===== src/rtl/key_scan.sv =====
// key_scan: 4x4 matrix keypad scanner with sweep-level debounce.
//
// Drives one keypad column low at a time, rotating every SCAN_DIV clocks,
// samples the (synchronized) row lines into a 16-bit snapshot and, once per
// full sweep, classifies the snapshot as no key / one key / several keys.
// A key press is accepted after DEBOUNCE consecutive sweeps showing the same
// single key; it is considered released after DEBOUNCE consecutive empty
// sweeps.
//
// Ports:
//   clk      - single clock, all flops on rising edge
//   rst_n    - asynchronous active-low reset
//   KEY_ROW  - row inputs, active low, asynchronous to clk
//   KEY_COL  - column drive, active low, exactly one bit low
//   Scan     - index of the column currently driven low
//   Hex      - code of last accepted key, {row index, column index}
//   valid    - one-cycle pulse on acceptance of a new key press
//   pressed  - high while the accepted key is considered held
module key_scan #(
    parameter int SCAN_DIV = 1000,
    parameter int DEBOUNCE = 4
) (
    input  logic       clk,
    input  logic       rst_n,
    input  logic [3:0] KEY_ROW,
    output logic [3:0] KEY_COL,
    output logic [1:0] Scan,
    output logic [3:0] Hex,
    output logic       valid,
    output logic       pressed
);

    localparam logic [1:0] ST_IDLE    = 2'd0;
    localparam logic [1:0] ST_CONFIRM = 2'd1;
    localparam logic [1:0] ST_HELD    = 2'd2;
    localparam logic [1:0] ST_RELEASE = 2'd3;

    localparam logic [15:0] DIV_LAST = 16'(SCAN_DIV - 1);
    localparam logic [3:0]  DEB      = 4'(DEBOUNCE);

    logic [3:0]  row_meta;
    logic [3:0]  row_sync;
    logic [15:0] div_cnt;
    logic        tick;
    logic        sweep_done;
    logic [15:0] snap;
    logic [15:0] snap_full;
    logic [4:0]  ones;
    logic [3:0]  cls_code;
    logic        cls_none;
    logic        cls_single;
    logic [1:0]  state;
    logic [3:0]  cnt;
    logic [3:0]  cand;
    logic [3:0]  cnt_inc;

    // Row synchronizer
    always_ff @(posedge clk or negedge rst_n) begin
        if (!rst_n) begin
            row_meta <= 4'b1111;
            row_sync <= 4'b1111;
        end else begin
            row_meta <= KEY_ROW;
            row_sync <= row_meta;
        end
    end

    // Column divider
    assign tick = (div_cnt == DIV_LAST);

    always_ff @(posedge clk or negedge rst_n) begin
        if (!rst_n) begin
            div_cnt <= '0;
            Scan    <= '0;
        end else if (tick) begin
            div_cnt <= '0;
            Scan    <= Scan + 2'd1;
        end else begin
            div_cnt <= div_cnt + 16'd1;
        end
    end

    assign KEY_COL    = ~(4'b0001 << Scan);
    assign sweep_done = tick && (Scan == 2'd3);

    // Snapshot with the current column's rows merged in. On the last column
    // this is the complete sweep, so classification sees the fresh column 3
    // bits in the same cycle they are captured.
    always_comb begin
        snap_full = snap;
        for (int unsigned r = 0; r < 4; r++) begin
            snap_full[{2'(r), Scan}] = ~row_sync[r];
        end
    end

    always_ff @(posedge clk or negedge rst_n) begin
        if (!rst_n) begin
            snap <= '0;
        end else if (tick) begin
            snap <= snap_full;
        end
    end

    // Sweep classification: none / single (with its code) / multi
    always_comb begin
        ones     = '0;
        cls_code = '0;
        for (int unsigned i = 0; i < 16; i++) begin
            if (snap_full[i]) begin
                ones     = ones + 5'd1;
                cls_code = 4'(i);
            end
        end
    end

    assign cls_none   = (ones == 5'd0);
    assign cls_single = (ones == 5'd1);
    assign cnt_inc    = cnt + 4'd1;

    // Debounce FSM, advanced only on sweep completion
    always_ff @(posedge clk or negedge rst_n) begin
        if (!rst_n) begin
            state   <= ST_IDLE;
            cnt     <= '0;
            cand    <= '0;
            Hex     <= '0;
            valid   <= 1'b0;
            pressed <= 1'b0;
        end else begin
            valid <= 1'b0;
            if (sweep_done) begin
                case (state)
                    ST_IDLE: begin
                        if (cls_single) begin
                            cand <= cls_code;
                            if (DEB == 4'd1) begin
                                state   <= ST_HELD;
                                cnt     <= '0;
                                Hex     <= cls_code;
                                valid   <= 1'b1;
                                pressed <= 1'b1;
                            end else begin
                                state <= ST_CONFIRM;
                                cnt   <= 4'd1;
                            end
                        end
                    end
                    ST_CONFIRM: begin
                        if (cls_single && (cls_code == cand)) begin
                            if (cnt_inc == DEB) begin
                                state   <= ST_HELD;
                                cnt     <= '0;
                                Hex     <= cand;
                                valid   <= 1'b1;
                                pressed <= 1'b1;
                            end else begin
                                cnt <= cnt_inc;
                            end
                        end else begin
                            state <= ST_IDLE;
                            cnt   <= '0;
                        end
                    end
                    ST_HELD: begin
                        if (cls_none) begin
                            if (DEB == 4'd1) begin
                                state   <= ST_IDLE;
                                cnt     <= '0;
                                pressed <= 1'b0;
                            end else begin
                                state <= ST_RELEASE;
                                cnt   <= 4'd1;
                            end
                        end
                    end
                    default: begin // ST_RELEASE
                        if (cls_none) begin
                            if (cnt_inc == DEB) begin
                                state   <= ST_IDLE;
                                cnt     <= '0;
                                pressed <= 1'b0;
                            end else begin
                                cnt <= cnt_inc;
                            end
                        end else begin
                            state <= ST_HELD;
                            cnt   <= '0;
                        end
                    end
                endcase
            end
        end
    end

endmodule


===== config.mk =====
export PLATFORM = asap7
export DESIGN_NAME = key_scan
export DESIGN_NICKNAME = d
export VERILOG_FILES = /design/src/rtl/key_scan.sv
export SDC_FILE = /design/constraint.sdc
export NUM_CORES = 1
export LEC_CHECK = 0
export ABC_CLOCK_PERIOD_IN_PS = 770
export BUFFER_PORTS_ARGS = -buffer_cell BUFx4_ASAP7_75t_R
export CAP_MARGIN = 0
export CELL_PAD_IN_SITES_DETAIL_PLACEMENT = 0
export CELL_PAD_IN_SITES_GLOBAL_PLACEMENT = 1
export CORE_MARGIN = 2
export CORE_UTILIZATION = 55
export CORNER = BC
export CTS_CLUSTER_SIZE = 8
export DETAILED_ROUTE_END_ITERATION = 10
export PLACE_DENSITY = 0.93
export SYNTH_ARGS = -nofsm -noshare
export SYNTH_HDL_FRONTEND = slang
export SYNTH_SLANG_ARGS = --single-unit

===== constraint.sdc =====
# times in ps, capacitances in fF
create_clock -name clk -period 770 [get_ports clk]
set_input_delay 0 -clock clk [delete_from_list [all_inputs] [get_ports clk]]
set_output_delay 0 -clock clk [all_outputs]
set_load 1 [all_outputs]

==> summary.txt, run 1 <==
Run status
  – Status: finished, final reports clean

Synth
  – Synth Instances: between 400 and 500
  – Avg Cell Area, Syn: 0.142 sq um
  – Yosys Warn Count: 1
  – Post-synth top cells: 58 x DFFASRHQNx1, 35 x AO21x1, 33 x INVx1
  – Dominant synthesized flop cell: DFFASRHQNx1
  – Synth area leaders: DFFASRHQNx1 39%, XNOR2x2 6.2%, AO21x1 5.4%
  – Netlist cell types: 39
  – Post-synth ARST share: 1.00
  – Cell area after synthesis: 57.0 sq um
  – Largest area contributor in the netlist: DFFASRHQNx1
  – Synth Register Bits: between 50 and 60
  – Most numerous cell in the Yosys netlist: DFFASRHQNx1
  – Yosys top cell area share: 0.386
  – Sequential share of the synthesized area: 0.386

Timing
  – Worst slew pin tran: 182 ps
  – Final count of pins violating max slew: 0
  – Setup violators final: 0
  – Clock Skew: 4.27 ps
  – Sum Neg Setup Slack: 0 ps
  – Crit share post-route: 0.764
  – Max Fclk: 1700 MHz
  – Slew headroom: 0.433
  – Tmin final: ~590 ps
  – Final hold violation count: 0
  – RSZ-0062 raised after global routing: false

Critical path
  – Critical path's slowest cell: DFFASRHQNx1
  – CP max stage delay: 91 ps
  – CP Cell Sequence: AND2x2 > AO21x1 > XNOR2x1 > OAI21x1 > XNOR2x2 > NAND2x1 > FAx1 > OR3x1 > AO21x1 > FAx1 > OR3x1 > AO211x2 > OR5x1 > OR3x1 > AND2x2 > AOI21x1
  – Cell repeated most along the worst path: OR3x1
  – WS Path Type: flip-flop to flip-flop
  – Critical Path RT: 801 ps
  – Crit Path Max Fanout: 15
  – CP Capture Type: flip-flop
  – CP Launch Type: flip-flop
  – CP arrival: 619 ps
  – Reg2Reg Depth: 16

Power and ir drop
  – Sequential share of power: 0.357
  – Power, Total: 0.191 mW
  – P per Cell Area: approximately 2900 mW/mm^2
  – Net Switching: 0.0608 mW
  – Worst vdd ir: 1.22 mV
  – Leak pwr: 37.1 nW
  – Int Power: 0.130 mW
  – Sw Ratio: 0.318
  – Logic pwr share: 0.158
  – Clock Power Share: 0.485

Final layout
  – Area occupied by multi-input gates: roughly 32 sq um
  – Layout area overhead: 14.4%
  – Layout cell share with drive strength beyond 1: 0.332
  – Register Area: ~22 sq um
  – FILL cells: 520
  – Final nets: 501
  – Diode count: 0

GRT
  – M2 Usage GRT: 0.146
  – Gr busiest metal: M2
  – Gr usage total: 0.0634
  – Largest net degree at the start of global routing: 51
  – GRT overflow: 0
  – GR Util M3: 0.128
  – Routing usage on M4: 0.0189
  – First-pass GRT wire length: approximately 1700 microns
  – Vias in the first global route: 3542

Die
  – Die area: ~200 sq um
  – Die Y-Extent: 14.2 microns
  – # IOs: 18
  – Die W: 14.2 microns
  – Placement Rows: 37
  – Core ar.: 101 sq um
  – Starting Density: 0.565

CTS
  – Clock root buffer master: BUFx2
  – Worst-skew pair later-pin latency: 46 ps
  – Post_cts resized: 0
  – Clock sink count: 58
  – CTS Buf Count: 9
  – H-tree depth: 3
  – Max Buffers Root-to-Sink: 2
  – CTS tree: built
  – CTS clock-pin slew for the worst setup and hold paths: approximately 23 ps

Hold path
  – Hold Crit Class: input pin to flip-flop
  – Worst Hold Depth: 5

Detailed routing
  – Via count: 3858
  – DRC: 0
  – Iteration-0 DRC count of the detailed router: 44
  – Vias/cell: 6.76
  – First-pass iteration count of the detailed router: 2
  – Post-Route WL: 992 microns
  – WL/cell: approximately 1.7 microns
  – Post-DRT Antenna Nets: 0

Place
  – PortBufs: 17
  – DPL Wire Length: between 700 and 800 microns
  – Final Wtd Congestion: 0.552

Flow run
  – Max-cap viol count: 0
==> cell families after synthesis <==
| logic type | share of synthesized area |
|---|---|
| fa+ha+maj | 0.0164 |
| flops | 0.386 |
| compound gates | 0.201 |
| xor+xnor | 0.111 |
| buf+inv | 0.0527 |
| other cells | 0.000767 |
| simple gates | 0.232 |
==> cell usage in the layout, fill, tap and decap left out, types with 14 or more instances in the layout <==
cell type	instances
XNOR2x2	22
NAND2x1	30
AOI21x1	14
DFFASRHQNx1	58
AO21x1	35
OA21x2	28
BUFx2	30
INVx1	33
OR3x1	23
NOR2x1	14
AND3x1	15
AND2x2	22
BUFx4	17
OAI21x1	16
TIEHIx1	58
==> critical path: cells and delay by family (launching register included) <==
kind,cells,cell delay [ps]
xor gates and xnor gates,2,46
AOI/OAI and AO/OA,5,90
and+or+nand+nor,7,203
DFF,1,91
adders and majority gates,2,139
==> worst paths after layout <==
| path | start | endpoint | slack, ps |
|---|---|---|---|
| max | Scan[0] | Hex[2] | 182 |
| min | KEY_ROW[2] | row_meta[2] | 4 |
| max reg2reg | Scan[0] | Hex[2] | 182 |
| min reg2reg | row_meta[3] | row_sync[3] | 31 |
| max in group asynchronous | rst_n | snap[1] | 693 |
| min in group asynchronous | rst_n | row_meta[2] | 10 |
==> power groups by stage <==
stage | clock (mW) | sequential [mW] | combinational, mW
global placement | 0 | 0.0705 | 0.0273
detailed placement | 0 | 0.0705 | 0.0275
global route | 0.0984 | 0.0683 | 0.0316
CTS | 0.0939 | 0.0683 | 0.0299
floorplan | 0 | 0.0701 | 0.0236
finish | 0.0926 | 0.0683 | 0.0301
==> state kept, by name, summed over array words and instances (netlist names) <==
name,cells
row_meta,4
div_cnt,16
state,2
cnt,4
Hex,4
cand,4
snap,16
pressed,1
row_sync,4
Scan,2
valid,1
==> final cells by class <==
type,instances,area share
clock buffers,13,0.0235
clock inverters,2,0.00291
inverters,35,0.0242
multi-input cells,293,0.490
flip-flops and latches,58,0.337
well taps,74,0.0331
tie cells,58,0.0389
repair buffers,38,0.0501
==> timing repair <==
| action | CTS | global route |
|---|---|---|
| setup buffers | 0 | 0 |
| endpoints found under the hold margin | 62 | 0 |
| hold buffers | 21 | 0 |
==> stage by stage <==
stage | setup WS (ps) | util | cell area [sq um] | cells | hold slack [ps]
5_1_grt | 161 | 0.646 | 65.2 | 571 | 0.132
2_1_floorplan | 246 | - | 59.5 | 459 | -25.8
6_report | 182 | 0.646 | 65.2 | 571 | 4.10
3_5_place_dp | 189 | 0.614 | 62.0 | 535 | 6.34
4_1_cts | 184 | 0.646 | 65.2 | 571 | 1.80
3_3_place_gp | 198 | 0.614 | 62.0 | 535 | 6.29
==> routing by layer <==
metal | vias to the layer above | wire length (microns)
M7 | - | 0
M6 | 0 | 0
M5 | 0 | 17
M4 | 21 | 91
M3 | 186 | 505
M2 | 2179 | 378
M1 | 1472 | -
No activity file was read; power rests on OpenSTA's default activity.
==> run 2, diff against run 1 <==
==> config.mk (replaced) <==
export PLATFORM = asap7
export DESIGN_NAME = key_scan
export DESIGN_NICKNAME = d
export VERILOG_FILES = /design/src/rtl/key_scan.sv
export SDC_FILE = /design/constraint.sdc
export NUM_CORES = 1
export LEC_CHECK = 0
export ABC_CLOCK_PERIOD_IN_PS = 590
export BUFFER_PORTS_ARGS = -buffer_cell BUFx4_ASAP7_75t_R
export CAP_MARGIN = 0
export CELL_PAD_IN_SITES_DETAIL_PLACEMENT = 0
export CELL_PAD_IN_SITES_GLOBAL_PLACEMENT = 1
export CORE_MARGIN = 2
export CORE_UTILIZATION = 51
export CORNER = BC
export CTS_CLUSTER_SIZE = 8
export DETAILED_ROUTE_END_ITERATION = 10
export PLACE_DENSITY = 0.87
export SYNTH_ARGS = -nofsm -noshare
export SYNTH_HDL_FRONTEND = slang
export SYNTH_SLANG_ARGS = --single-unit
==> constraint.sdc (replaced) <==
# times in ps, capacitances in fF
create_clock -name clk -period 590 [get_ports clk]
set_input_delay 0 -clock clk [delete_from_list [all_inputs] [get_ports clk]]
set_output_delay 0 -clock clk [all_outputs]
set_load 1 [all_outputs]
==> run 2 against run 1 <==
Net effect:
- final cell count rose by 0.53%
- first-iteration DRC count rose to 2.7 times the previous value
- power rose by 26%
- via count rose by 1.2%
- clock-buffer cell count did not move
- worst setup slack got worse by 130 ps
- critical endpoint unchanged
- maximum frequency rose by 9.5%
- die area rose by 5.6%
- critical path depth rose by 1
- non-clock buffer count rose by 2
==> summary.txt, run 2 (synthesized netlist as in run 1, its figures left out) <==
Run status
  – Status: finished, final reports clean (unchanged)

CTS
  – CTS clock-pin slew for the worst setup and hold paths: 23 ps (about the same)
  – H-tree depth: 3 (unchanged)
  – Max Buffers Root-to-Sink: 2 (unchanged)
  – Post_cts resized: 0 (unchanged)
  – CTS Buf Count: 9 (unchanged)
  – Hold Buf Count CTS: 21 (unchanged)
  – Worst-skew pair later-pin latency: 45 ps (was 46 ps)
  – Setup Fix Bufs, Post-CTS: 0 (unchanged)
  – Clock sink count: 58 (unchanged)
  – Clock root buffer master: BUFx2 (unchanged)
  – CTS tree: built (unchanged)

Place
  – PortBufs: 17 (unchanged)
  – Dpl ws: 59.1 ps (was 189 ps)
  – Final Wtd Congestion: 0.566 (was 0.552)
  – DPL Wire Length: 730 microns (was 707 microns)
  – Cells after DPL: 539 (was 535)
  – Cell Area, Placed: 62.2 sq um (was 62.0 sq um)

Die
  – Die W: 14.6 microns (was 14.2 microns)
  – Starting Density: 0.530 (was 0.565)
  – Die area: 212 sq um (was 201 sq um)
  – Core ar.: 107 sq um (was 101 sq um)
  – # IOs: 18 (unchanged)
  – Placement Rows: 38 (was 37)
  – Die Y-Extent: 14.6 microns (was 14.2 microns)

Critical path
  – Worst r2r src: Scan[0] (unchanged)
  – Crit Path Max Fanout: 15 (unchanged)
  – CP arrival: 568 ps (was 619 ps)
  – Critical Path Source: Scan[0] (unchanged)
  – Critical Path RT: 621 ps (was 801 ps)
  – WS Path Type: flip-flop to flip-flop (unchanged)
  – CP Launch Type: flip-flop (unchanged)
  – Flop-to-flop setup slack: 52 ps (was 182 ps)
  – CP Capture Type: flip-flop (unchanged)

Detailed routing
  – DRC: 0 (unchanged)
  – Post-DRT Antenna Nets: 0 (unchanged)
  – Post-Route WL: 1020 microns (was 992 microns)
  – Vias/cell: 6.80 (was 6.76)
  – M3 routed WL: 527 microns (was 505 microns)
  – M2 WL: 402 microns (was 378 microns)
  – WL/cell: 1.78 microns (was 1.74 microns)
  – Via count: 3904 (was 3858)
  – Iteration-0 DRC count of the detailed router: 119 (was 44)
  – M4 routed WL: 74 microns (was 91 microns)
  – First-pass iteration count of the detailed router: 2 (unchanged)

Power and ir drop
  – Leak pwr: 37.1 nW (about the same)
  – P per Cell Area: 3700 mW/mm^2 (was 2930 mW/mm^2)
  – Worst vdd ir: 1.73 mV (was 1.22 mV)

Hold path
  – Hold Crit Class: input pin to flip-flop (unchanged)
  – Hold Startpoint: KEY_ROW[0] (was KEY_ROW[2])

Final layout
  – Layout cell share with drive strength beyond 1: 0.333 (was 0.332)
  – Layout area overhead: 14.5% (was 14.4%)
  – Post-Layout Inst Area: 65.3 sq um (was 65.2 sq um)
  – Final nets: 503 (was 501)
  – Diode count: 0 (unchanged)
  – Commonest non-fill, non-tap cells in the layout: 58 x DFFASRHQNx1, 58 x TIEHIx1, 35 x AO21x1 (unchanged)
  – Finished Layout Cells: 574 (was 571)
  – Top flop regs: div_cnt: 16 flops, snap: 16 flops (unchanged)
  – Final core occ: 0.607 (was 0.646)

GRT
  – First-pass GRT wire length: 1700 microns (was 1660 microns)
  – GRT overflow: 0 (unchanged)
  – Largest net degree at the start of global routing: 51 (unchanged)
  – Gr usage total: 0.0603 (was 0.0634)
  – Vias in the first global route: 3563 (was 3542)

Timing
  – Clock Skew: 4.10 ps (was 4.27 ps)
  – Final hold violation count: 0 (unchanged)
  – Final count of pins violating max slew: 0 (unchanged)
  – Worst slew pin tran: 187 ps (was 182 ps)
  – Slew headroom: 0.416 (was 0.433)
  – RSZ-0062 raised after global routing: false (unchanged)
  – Tmin final: 538 ps (was 588 ps)
  – Sum Neg Setup Slack: 0 ps (unchanged)
  – Max Fclk: 1860 MHz (was 1700 MHz)
  – Setup violators final: 0 (unchanged)
  – Crit share post-route: 0.911 (was 0.764)
  – Final WS setup: 52.5 ps (was 182 ps)

Flow run
  – Max-cap viol count: 0 (unchanged)
==> run 2: cell types whose count changed in the layout (fill, tap and decap cells not counted) <==
cell,previous run,this run
INVx5,1,0
BUFx8,1,2
BUFx3,0,2
INVx4,1,0
BUFx12,3,2
INVx3,1,2
==> run 2: stage by stage <==
step	hold WS [ps]	total power, mW
floorplan	-25.8	0.122
global placement	6.31	0.128
detailed placement	6.32	0.128
CTS	3.18	0.242
global route	1.31	0.251
finish	5.23	0.241
==> run 2: critical path, stage by stage (launching register included) <==
cell and delay (ps):
DFFASRHQNx1 92, OR2x2 35, AND3x1 14, OR3x1 23, OAI21x1 11, XNOR2x2 29
NAND2x1 10, FAx1 30, BUFx3 20, OR3x1 32, AO21x1 25, FAx1 55
OR3x1 24, AO211x2 22, OR5x1 40, OR3x1 30, AND2x2 19, AOI21x1 8
==> run 2: final timing paths <==
path | endpoint | cells after the start
setup / recovery | Hex[2] | 17
hold / removal | row_meta[0] | 5
setup reg to reg | Hex[2] | 17
hold reg to reg | row_sync[2] | 1
max in group asynchronous | snap[9] | 5
min in group asynchronous | row_sync[3] | 5
==> run 2: layout make-up <==
| class | count | area [sq um] |
|---|---|---|
| Clock inverter | 1 | 0.0729 |
| Tap cell | 76 | 2.22 |
| Clock buffer | 13 | 1.47 |
| Fill cell | 582 | 42.2 |
| Tie cell | 58 | 2.54 |
| Timing Repair Buffer | 40 | 3.44 |
| Inverter | 35 | 1.57 |
| Multi-Input combinational cell | 293 | 32.0 |
| Sequential cell | 58 | 22.0 |
==> run 2: routing by layer <==
metal  vias to the layer above  track usage  part of all wire
M5                           0       0.0155             0.019
M7                           -            0                 0
M6                           0            0                 0
M3                         182        0.120              0.52
M1                        1475            -                 -
M2                        2223        0.142              0.39
M4                          24       0.0161             0.072
==> run 2: report_power, final <==
part | leakage (nW) | total (mW) | switching (mW) | internal, mW
clock network | 1.20 | 0.113 | 0.0538 | 0.0589
registers | 6.02 | 0.0891 | 0.00134 | 0.0878
logic | 29.9 | 0.0394 | 0.0213 | 0.0181
